==> config.mk <==
export PLATFORM = asap7
export DESIGN_NAME = fetch_queue
export DESIGN_NICKNAME = d
export VERILOG_FILES = /design/src/rtl/fetch_queue.sv
export SDC_FILE = /design/constraint.sdc
export NUM_CORES = 1
export LEC_CHECK = 0
export BUFFER_PORTS_ARGS = -buffer_cell BUFx2_ASAP7_75t_R
export CAP_MARGIN = 20
export CORE_UTILIZATION = 33
export CORNER = WC
export DETAILED_ROUTE_END_ITERATION = 12
export GPL_ROUTABILITY_DRIVEN = 0
export SLEW_MARGIN = 20
export SYNTH_ARGS = -nofsm -noshare
export SYNTH_HDL_FRONTEND = slang
export SYNTH_SLANG_ARGS = --single-unit
export TNS_END_PERCENT = 1
==> constraint.sdc <==
# times in ps, capacitances in fF
create_clock -name clk -period 1800 [get_ports clk]
set_clock_uncertainty 5 [all_clocks]
set_input_delay 180 -clock clk [delete_from_list [all_inputs] [get_ports clk]]
set_output_delay 180 -clock clk [all_outputs]
set_load 1 [all_outputs]
==> src/rtl/fetch_queue.sv <==
// Instruction fetch unit: owns the PC, issues reads to a 1-cycle imem and buffers {pc, ir} for ID.
// Optional build macro FETCH_QUEUE_BYPASS_EN forwards a response straight to ID when the queue is empty.
module fetch_queue #(
    parameter int          DEPTH    = 4,
    parameter logic [31:0] RESET_PC = 32'h0000_0000
) (
    input  logic        clk,
    input  logic        rst,
    input  logic        redirect,
    input  logic [31:0] redirect_pc,
    output logic        imem_en,
    output logic [29:0] imem_addr,
    input  logic [31:0] imem_data,
    output logic        out_valid,
    input  logic        out_ready,
    output logic [31:0] out_pc,
    output logic [31:0] out_pc4,
    output logic [31:0] out_ir
);

    localparam int AW = $clog2(DEPTH);
    localparam int CW = AW + 1;

    logic [31:0]   pc;
    logic [31:0]   resp_pc;
    logic          inflight;
    logic [31:0]   q_pc [DEPTH];
    logic [31:0]   q_ir [DEPTH];
    logic [AW-1:0] head;
    logic [AW-1:0] tail;
    logic [CW-1:0] count;

    logic          q_nonempty;
    logic          resp_valid;
    logic [CW:0]   occupancy;
    logic          bypass;
    logic          push;
    logic          pop;

    assign q_nonempty = (count != '0);
    assign resp_valid = inflight && !redirect;

    // The in-flight read holds a credit so its response always finds a free slot.
    assign occupancy = {1'b0, count} + {{CW{1'b0}}, inflight};
    assign imem_en   = rst && !redirect && (occupancy < (CW+1)'(DEPTH));
    assign imem_addr = pc[31:2];

`ifdef FETCH_QUEUE_BYPASS_EN
    assign bypass = !q_nonempty && resp_valid;
`else
    assign bypass = 1'b0;
`endif

    // Handshake: a transfer to ID happens on a cycle with out_valid && out_ready;
    // while out_valid && !out_ready the head is held unchanged.
    always_comb begin
        out_valid = q_nonempty;
        out_pc    = q_pc[head];
        out_ir    = q_ir[head];
        if (bypass) begin
            out_valid = 1'b1;
            out_pc    = resp_pc;
            out_ir    = imem_data;
        end
    end

    assign out_pc4 = out_pc + 32'd4;

    assign pop  = q_nonempty && out_ready && !redirect;
    assign push = resp_valid && !(bypass && out_ready);

    always_ff @(posedge clk or negedge rst) begin
        if (!rst) begin
            pc       <= RESET_PC;
            resp_pc  <= '0;
            inflight <= 1'b0;
            head     <= '0;
            tail     <= '0;
            count    <= '0;
        end else if (redirect) begin
            pc       <= {redirect_pc[31:2], 2'b00};
            inflight <= 1'b0;
            head     <= '0;
            tail     <= '0;
            count    <= '0;
        end else begin
            inflight <= imem_en;
            if (imem_en) begin
                pc      <= pc + 32'd4;
                resp_pc <= pc;
            end
            if (pop) begin
                head <= head + AW'(1);
            end
            if (push) begin
                tail <= tail + AW'(1);
            end
            unique case ({push, pop})
                2'b10:   count <= count + CW'(1);
                2'b01:   count <= count - CW'(1);
                default: count <= count;
            endcase
        end
    end

    always_ff @(posedge clk or negedge rst) begin
        if (!rst) begin
            for (int i = 0; i < DEPTH; i++) begin
                q_pc[i] <= '0;
                q_ir[i] <= '0;
            end
        end else if (push) begin
            q_pc[tail] <= resp_pc;
            q_ir[tail] <= imem_data;
        end
    end

endmodule
# Word-level counts from Yosys, hierarchy flattened
# Cells that the tools add are included.
[classes]
reduce_logical = 13
n_bitwise = 3
magnitude_cmp = 4
eq_ne = 2
add_sub_neg = 7
mux = 19
[op_table]
columns = ["op", "count"]
rows = [
  ["128-bit bitwise mux", 2],
  ["32-bit 2-to-1 mux", 7],
  ["32-bit binary-select mux with 2-bit select", 2],
  ["32-bit by 3-bit adder with 32-bit output, second input constant", 2],
  ["32-bit demux with 2-bit select", 1],
  ["2-bit 2-to-1 mux", 4],
  ["3-bit greater-or-equal comparator, second input constant", 2],
  ["1-bit logical AND", 6],
  ["2-bit inverter with 3-bit output", 2],
  ["3-bit case mux with 2 select lines", 1],
  ["2-bit nonzero test", 3],
  ["3-bit nonzero test", 2],
  ["2-bit by 1-bit adder with 2-bit output, second input constant", 2],
  ["3-bit by 1-bit adder with 4-bit output", 1],
  ["4-bit by 3-bit less-than comparator with 1-bit output, second input constant", 1],
  ["3-bit by 1-bit adder with 3-bit output, second input constant", 1],
  ["3-bit by 1-bit less-than comparator with 1-bit output, second input constant", 1],
  ["3-bit 2-to-1 mux", 1],
  ["3-bit by 1-bit subtractor with 3-bit output, second input constant", 1],
  ["2-bit by 1-bit equality test with 1-bit output, second input constant", 1],
  ["2-bit equality test, second input constant", 1],
  ["2-bit AND reduction", 1],
  ["1-bit zero test", 1],
  ["1-bit 2-to-1 mux", 1],
  ["1-bit inverter", 1],
]
[totals]
word_cells = 62
in_bits = 68
reg_bits = 328

# Logic depth before layout (Yosys ltp)
# Gate-level depths: netlist (run 1).
[logic_depth]
word_depth = 6
mapped_depth = 11

# Least setup slack after synthesis (run 1)
# OpenSTA, ideal clock, no wires.
[synth_path]
path_kind = "reg-to-output"
start = "reg head[0]"
end = "out out_pc4[30]"
path_slack_ps = 1035.7
stages_incl_launch_ff = 10
t_arrival_ps = 579.3
path_cell_list = "DFFASRHQNx1 > BUFx3 > BUFx3 > OA211x2 > OA222x2 > AND5x1 > AND3x1 > BUFx2 > AND3x1 > XOR2x2"
[synth_between]
elab_chain_len = 5
[synth_rtl]
columns = ["item", "line", "text"]
rows = [
  ["from (decl)", "29", "logic [AW-1:0] head;"],
  ["from (signal assigned)", "93", "head <= head + AW'(1);"],
  ["2-bit inverter with 3-bit output (not written as such)", "58", "out_pc = q_pc[head];"],
  ["32-bit binary-select mux with 2-bit select", "58", ""],
  ["32-bit 2-to-1 mux (not written as such) (2 in a row)", "58", ""],
  ["32-bit by 3-bit adder with 32-bit output", "67", "assign out_pc4 = out_pc + 32'd4;"],
  ["to (decl)", "17", "output logic [31:0] out_pc4,"],
]
# Every way passes these cells. The select of a mux whose other input is x is not followed.

# Final worst setup path (run 1)
[layout_path]
start = "reg head[0]"
end = "out out_pc4[31]"
# The elaborated chain is that of the path after synthesis.

==> flow_summary.ini, run 1 <==
[outcome]
status = finished, final reports clean

[route]
drt-wirelength-per-cell_um = 2.37
wl_m2_um = 2310
drtIter0Drc = 357
drcViolationCount = 0
viasPerCell = 7.10
m4WireLength_um = 522
routed.top_layer = M5
dr_wl_m3_um = 2700
drtAntennaViolNets = 0
vias = 16927
firstDrtPassIters = 4
drt_wl_total_um = 5640

[critical_path]
ff2ff_path_depth = 6
r2r_slack_ps = 1101
r2r_end = q_ir[49]$_DFFE_PN0P_
cp-start-kind = register
crit_fanout = 72
r2r-start = inflight$_DFF_PN0_
crit_arrival_ps = 1025
worstPathRequired_ps = 1615
path_class = register to output pin
end_kind = output pin
crit_start = head[0]$_DFFE_PN0P_

[synth]
syn_area_sq_um = 243
synthAdderAreaFrac_pct = 0.0838
ys_ff_latch = 316
synthCells = 1706
synth_comb_area_leader = compound AO/OA/AOI/OAI gates
yosysWarnings = 1
synthSimpleGateAreaFrac_pct = 18.8
synth_compound_area_share_pct = 22.9
ys_seq_area_share_pct = 49.2
avgSynthCellArea_sq_um = 0.143
synth-xor-area-share_pct = 1.78
synth_cell_types = 33

[cells_and_area]
n_antenna_cell = 0
nFillCells = 3509
fin_util_pct = 38.3
area.growth.synth_to_final_pct = 15.0
multi_input_area_sq_um = 106
layout.nets = 2187
fin_area_sq_um = 280
layout-drive-gt1-share_pct = 29.9
seqCellArea_sq_um = 120

[sta]
fin_crit_sh_pct = 67.2
setup_viol = 0
min_period_ps = 1210
slew_violations = 0
worst_pin_slew_ps = 256
slew_headroom_pct = 20.1
fin_setup_tns_ps = 0
fmax_mhz = 827
final_hold_viol_count = 0
rsz0062_at_grt = no
holdWs_ps = 47.0

[die]
row_count = 100
die_x_um = 29.2
ios = 196
coreArea_sq_um = 732
initial_core_util_pct = 33.3
die-area_sq_um = 850
die_y_um = 29.2

[global_routing]
grt_pass1_wl_um = 8630
gr-total-overflow = 0
track_usage_pct = 7.73
grt_pass1_vias = 15454
grt_max_degree = 80

[clock_network]
cts.sinks = 316
post-cts-setup-buffers = 0
cts_tree = built
htree_levels = 1
clk_latency_ps = 131
cts_buffers = 20
hold_buffers = 0
post_cts_resized = 0
cts_root_buf = BUFx8
cts_buffer_depth = 3
path_clk_slew_ps = 23

[placed_design]
place_area_sq_um = 270
hpwl_um = 3680
port_buffers = 189

[power_and_ir_drop]
power_w = 0.000755
peakVddDrop_mv = 1.29
power.leakage_nw = 2700
power.density_nw_per_um2 = 2690

[flow_run]
drv_cap = 0

[min_path]
hold_path.class = input port to asynchronous set/reset pin
==> cells in the mapped netlist <==
master	n	area, sq um
AND4x1	7	0.714
OA222x2	1	0.175
OR5x1	7	0.816
BUFx3	4	0.350
NAND2x1	131	11.5
AND3x1	16	1.40
TIEHIx1	1	0.0437
OAI21x1	24	2.80
INVx1	153	6.69
OR3x1	16	1.40
NOR2x1	115	10.1
AND2x2	170	14.9
AO222x2	7	1.22
NAND3x1	4	0.642
DFFASRHQNx1	316	120
OA22x2	2	0.292
AO22x1	3	0.394
OA211x2	70	8.16
OR2x2	40	3.50
AO221x1	4	0.583
FAx1	1	0.204
AND5x1	1	0.117
OA21x2	62	6.33
TIELOx1	1	0.0437
BUFx2	143	10.4
AO32x1	14	1.63
AOI21x1	98	11.4
AO221x2	1	0.160
XNOR2x2	9	1.44
XOR2x2	18	2.89
AO21x1	258	22.6
INVx2	1	0.0583
OR4x1	8	0.816
==> power by group <==
| part | leakage, nW | internal [W] | switching (W) |
|---|---|---|---|
| logic | 1720 | 0.000179 | 0.000162 |
| clock network | 172 | 0.0000718 | 0.0000578 |
| registers | 809 | 0.000232 | 0.0000495 |
| total | 2700 | 0.000483 | 0.000269 |
==> sequential cells by signal, indices dropped and copies added (netlist names) <==
register  cells
q_pc        120
count         3
resp_pc      30
tail          2
q_ir        128
pc           30
inflight      1
head          2
==> layout make-up <==
class / instances / share of cell area [%]
Sequential cell: 316 / 42.8
Multi-Input combinational cell: 1087 / 37.9
Timing Repair Buffer: 219 / 6.30
Tie cell: 320 / 5.00
Clock buffer: 32 / 2.82
Tap cell: 251 / 2.61
Inverter: 154 / 2.42
Clock inverter: 4 / 0.193
==> per-layer routing <==
layer,track usage (%),vias to the layer above
M1,-,6100
M2,19.5,9777
M3,15.3,943
M4,1.92,107
M5,1.17,0
M6,0,0
M7,0,-
==> cell families after synthesis <==
group,after synthesis
xor+xnor,27
other cells,2
flops,316
compound gates,544
simple gates,515
buf+inv,301
fa+ha+maj,1
==> critical path, cell delays in order, from the launching register on <==
cell	delay, ps
DFFASRHQNx1	167
BUFx5	114
NAND2x1	48
OA211x2	50
OA222x2	68
AND5x1	105
AND3x1	136
AND4x1	86
XOR2x2	48
BUFx2	30
==> cells in the final DEF, fill, tap and decap left out, drive strengths merged, types with 5 or more instances in the layout <==
master     instances
AND4               7
BUF              251
XOR2              18
NOR2             115
OR4                8
OAI21             24
OR3               16
OA211             70
OR2               40
AO222              7
AND3              16
AO21             258
NAND2            131
TIEHI            316
AND2             170
AO32              14
AO221              5
AOI21             98
OR5                7
XNOR2              9
DFFASRHQN        316
OA21              62
INV              157
==> stage by stage <==
step                      cells  worst slack, ps
after floorplan            2024             1036
after global placement     2343              727
after detailed placement   2343              720
after CTS                  2379              575
after global routing       2383              544
final                      2383              590
==> worst max path at each step <==
stage,to,cells past startpoint
global placement,out_pc4[31],9
finish,out_pc4[31],9
detailed placement,out_pc4[31],9
floorplan,out_pc4[30],9
global route,out_pc4[31],9
CTS,out_pc4[31],9
Note: power is estimated with default switching activity, not from simulation.
==> inputs of run 2 (changes only) <==
- clock period: 1800 -> 1190 ps (I/O delays scaled with it)
==> run 2 against run 1 <==
  * Clock-buffer cell count rose by 1
  * Critical path depth rose by 1
  * Critical endpoint unchanged
  * Highest routed layer unchanged
  * Worst hold slack got worse by 37 ps
  * Critical path type unchanged
  * Cell count rose by 0.46%
  * Largest power group unchanged
  * Combinational power rose by 54%
==> flow_summary.ini, run 2 (same netlist as run 1, synthesis figures left out) <==
[die]
initial_core_util_pct = 33.3
ios = 196
die-area_sq_um = 850
row_count = 100
die_y_um = 29.2
die_x_um = 29.2
coreArea_sq_um = 732

[clock_network]
cts_root_buf = BUFx8
post_cts_resized = 0
cts.sinks = 316
post-cts-setup-buffers = 0
path_clk_slew_ps = 23
cts_buffer_depth = 3
cts_buffers = 21
htree_levels = 1
clk_latency_ps = 132
cts_tree = built
hold_buffers = 1

[cells_and_area]
area.growth.synth_to_final_pct = 16.0
layout.nets = 2197
largest_registers = q_ir: 128 flops, q_pc: 120 flops
layout-drive-gt1-share_pct = 30.3
largest-register = q_ir
largest_register_ffs = 128
layout_common_cells = 316 x DFFASRHQNx1, 316 x TIEHIx1, 258 x AO21x1
n_antenna_cell = 0

[critical_path]
cp-start-kind = register
crit_fanout = 93
r2r_slack_ps = 508
end_kind = output pin
ff2ff_path_depth = 7
worstPathRequired_ps = 1066
path_class = register to output pin
crit_arrival_ps = 972

[sta]
min_period_ps = 1096
slew_headroom_pct = 17.3
worst_pin_slew_ps = 265
rsz0062_at_grt = no
final_hold_viol_count = 0
fin_setup_tns_ps = 0
setup_slack_ps = 94.1
fmax_mhz = 913
slew_violations = 0
setup_viol = 0
fin_crit_sh_pct = 92.1

[power_and_ir_drop]
power.leakage_nw = 2760
peakVddDrop_mv = 1.79
power.density_nw_per_um2 = 4100

[flow_run]
drv_cap = 0

[min_path]
hold_path.class = input port to asynchronous set/reset pin

[outcome]
status = finished, final reports clean

[placed_design]
pre_cts_ws_ps = 187
hpwl_um = 3700
port_buffers = 189

[global_routing]
grt_pass1_wl_um = 8710
track_usage_pct = 7.85
gr-total-overflow = 0
grt_pass1_vias = 15466
grt_max_degree = 96

[route]
drcViolationCount = 0
drt_wl_total_um = 5690
viasPerCell = 7.14
vias = 17084
drtAntennaViolNets = 0
firstDrtPassIters = 4
drtIter0Drc = 463
drt-wirelength-per-cell_um = 2.38
-- run 2: metal layers --
layer	vias up	wire (um)	GRT usage, %
M7	-	0	0
M6	0	0	0
M5	0	110	1.06
M4	115	526	1.83
M3	1002	2650	15.3
M2	9846	2400	20.3
M1	6121	-	-
-- run 2: path summary, 6_finish.rpt --
check | from | to
min in group clk | imem_data[2] | q_ir[34]$_DFFE_PN0P_
min reg2reg | q_pc[84]$_DFFE_PN0P_ | q_pc[84]$_DFFE_PN0P_
max | head[0]$_DFFE_PN0P_ | out_pc4[31]
max reg2reg | pc[2]$_DFFE_PN0P_ | pc[29]$_DFFE_PN0P_
max in group asynchronous | rst | pc[25]$_DFFE_PN0P_
min | rst | q_ir[120]$_DFFE_PN0P_
-- run 2: stage by stage --
step	utilization, %	hold WS [ps]	area, sq um	power [W]	cells
5_1_grt	38.6	4.74	282	0.00120	2394
2_1_floorplan	-	74.4	257	0.000817	2024
6_report	38.6	10.3	282	0.00116	2394
3_5_place_dp	37.0	78.4	271	0.000949	2345
4_1_cts	38.3	7.94	280	0.00116	2384
3_3_place_gp	36.9	76.8	270	0.000940	2343
-- run 2: area by class of cell --
cell class | instances | area (sq um)
clock buffer | 33 | 8.21
clock inverter | 5 | 1.06
fill | 3536 | 450
inverter | 154 | 6.78
multi-input combinational | 1087 | 106
sequential | 316 | 120
tap | 251 | 7.32
tie | 320 | 14.0
timing repair buffer | 228 | 19.1
-- run 2: power breakdown --
group	leakage (nW)	switching, W	internal, W	total [W]
Combinational	1760	0.000249	0.000275	0.000525
Clock	186	0.0000927	0.000115	0.000208
Sequential	809	0.0000724	0.000351	0.000424
-- run 2: worst max-delay path, cell delays in order (launching register included) --
cell	delay, ps
DFFASRHQNx1	93
BUFx6f	103
INVx2	82
BUFx6f	56
OAI21x1	21
AO21x1	52
AND5x1	106
AND3x1	133
AND4x1	83
XOR2x2	47
BUFx2	30
==> inputs of run 3 (changes only) <==
- clock period: 1190 -> 1145 ps (I/O delays scaled with it)
==> run 3 against run 2 <==
  * Power grew 2.6%
  * First-iteration DRC count increased by 24%
  * Largest power group unchanged
  * Highest routed layer unchanged
  * Non-clock buffer count is 3 higher
  * Cell count hardly changed
  * Die area is the same
  * Global-route usage decreased by 0.082 points
  * Clock power decreased by 3%
  * Critical endpoint unchanged
  * Register-to-register slack worse by 49 ps
  * Core utilization is essentially flat
==> flow_summary.ini, run 3 (same netlist as run 1, synthesis figures left out) <==
[outcome]
status = finished, final reports clean

[min_path]
hold_path.class = input port to register

[critical_path]
cp-start-kind = register
crit_arrival_ps = 919
end_kind = output pin
r2r_slack_ps = 458
crit_fanout = 13
worstPathRequired_ps = 1026
path_class = register to output pin

[sta]
rsz0062_at_grt = no
fin_setup_tns_ps = 0
slew_headroom_pct = 24.4
worst_pin_slew_ps = 242
fin_crit_sh_pct = 90.7
setup_viol = 0
min_period_ps = 1039
final_hold_viol_count = 0
slew_violations = 0
fmax_mhz = 963

[global_routing]
gr-total-overflow = 0
grt_pass1_vias = 15419
grt_pass1_wl_um = 8660
grt_max_degree = 92
track_usage_pct = 7.77

[die]
coreArea_sq_um = 732
ios = 196
initial_core_util_pct = 33.3
die_x_um = 29.2
die_y_um = 29.2
die-area_sq_um = 850
row_count = 100

[power_and_ir_drop]
intPower_w = 0.000758
power.density_nw_per_um2 = 4210
p_clk_share_pct = 16.9
power_frac_seq_pct = 37.2
power_switching_w = 0.000427
switching_share_pct = 35.9
combPwrFrac_pct = 45.9
peakVddDrop_mv = 2.03
power.leakage_nw = 2750

[placed_design]
place_area_sq_um = 271
hpwl_um = 3740
port_buffers = 189

[cells_and_area]
largest-register = q_ir
layout-drive-gt1-share_pct = 30.3
layout_common_cells = 316 x DFFASRHQNx1, 316 x TIEHIx1, 258 x AO21x1
seqCellArea_sq_um = 120
layout.nets = 2199
area.growth.synth_to_final_pct = 15.9
n_antenna_cell = 0
fin_area_sq_um = 282
largest_register_ffs = 128
nFillCells = 3512
largest_registers = q_ir: 128 flops, q_pc: 120 flops
multi_input_area_sq_um = 106

[clock_network]
post-cts-setup-buffers = 0
cts_root_buf = BUFx8
clk_latency_ps = 133
post_cts_resized = 0
cts.sinks = 316
cts_tree = built
path_clk_slew_ps = 26
cts_buffers = 20
htree_levels = 1
cts_buffer_depth = 3

[route]
firstDrtPassIters = 4
drt-wirelength-per-cell_um = 2.35
drt_wl_total_um = 5620
drtIter0Drc = 574
drcViolationCount = 0
drtAntennaViolNets = 0
vias = 16959
viasPerCell = 7.08

[flow_run]
drv_cap = 0
==> run 3: changes by cell type in the layout (fill, tap and decap cells not counted), moves of 2 or more <==
cell     change
BUFx10       -3
BUFx4f       +3
BUFx16f      -2
BUFx2        -2
BUFx3        +2
INVx3        +2
INVx8        -2
==> run 3: layer usage <==
| metal | wire length, um | GRT usage, % | vias to the layer above |
|---|---|---|---|
| M2 | 2290 | 19.9 | 9694 |
| M3 | 2630 | 15.1 | 1031 |
| M5 | 110 | 1.02 | 0 |
| M4 | 597 | 2.07 | 110 |
| M1 | - | - | 6124 |
| M6 | 0 | 0 | 0 |
| M7 | 0 | 0 | - |
==> run 3: final timing paths <==
check	start	end	cells past startpoint
setup / recovery	head[0]$_DFFE_PN0P_	out_pc4[31]	11
hold / removal	imem_data[30]	q_ir[94]$_DFFE_PN0P_	2
setup reg to reg	pc[2]$_DFFE_PN0P_	pc[29]$_DFFE_PN0P_	7
hold reg to reg	q_pc[72]$_DFFE_PN0P_	q_pc[72]$_DFFE_PN0P_	1
max in group asynchronous	rst	q_pc[59]$_DFFE_PN0P_	7
min in group asynchronous	rst	q_ir[60]$_DFFE_PN0P_	3
==> run 3: per-stage QoR <==
stage               hold slack, ps  instances  total power [W]  worst slack [ps]  utilization [%]
floorplan                     74.4       2024         0.000849               446                -
global placement              76.8       2342         0.000977               137             36.9
detailed placement            77.7       2349         0.000987               232             37.1
CTS                           3.52       2386          0.00119              84.2             38.3
global route                  5.27       2395          0.00124              59.4             38.6
finish                        13.0       2395          0.00119               106             38.6
==> run 3: worst max-delay path: stages, from the launching register on <==
cell and delay (ps):
DFFASRHQNx1 115, BUFx3 52, BUFx4f 39, BUFx6f 32, NAND2x1 17, OA211x2 43
OA222x2 68, AND5x1 106, AND3x1 138, AND4x1 84, XOR2x2 47, BUFx2 30
==> run 3: repair_timing <==
| action | 4_1_cts | 5_1_grt |
|---|---|---|
| endpoints found under the setup margin | 0 | 0 |
| hold buffers | 1 | 1 |
| endpoints found under the hold margin | 38 | 5 |
==> run 3: cell type report <==
cell class	instances	share of cell area (%)
tap	251	2.59
clock buffer	30	2.61
sequential	316	42.4
multi-input combinational	1087	37.6
timing repair buffer	231	6.94
inverter	154	2.40
clock inverter	6	0.449
tie	320	4.96
==> run 3: power groups by stage <==
stage               clock, W  sequential (W)  combinational (W)
global placement           0        0.000447           0.000530
finish              0.000201        0.000442           0.000545
global route        0.000213        0.000448           0.000576
detailed placement         0        0.000447           0.000541
floorplan                  0        0.000433           0.000416
CTS                 0.000205        0.000442           0.000543
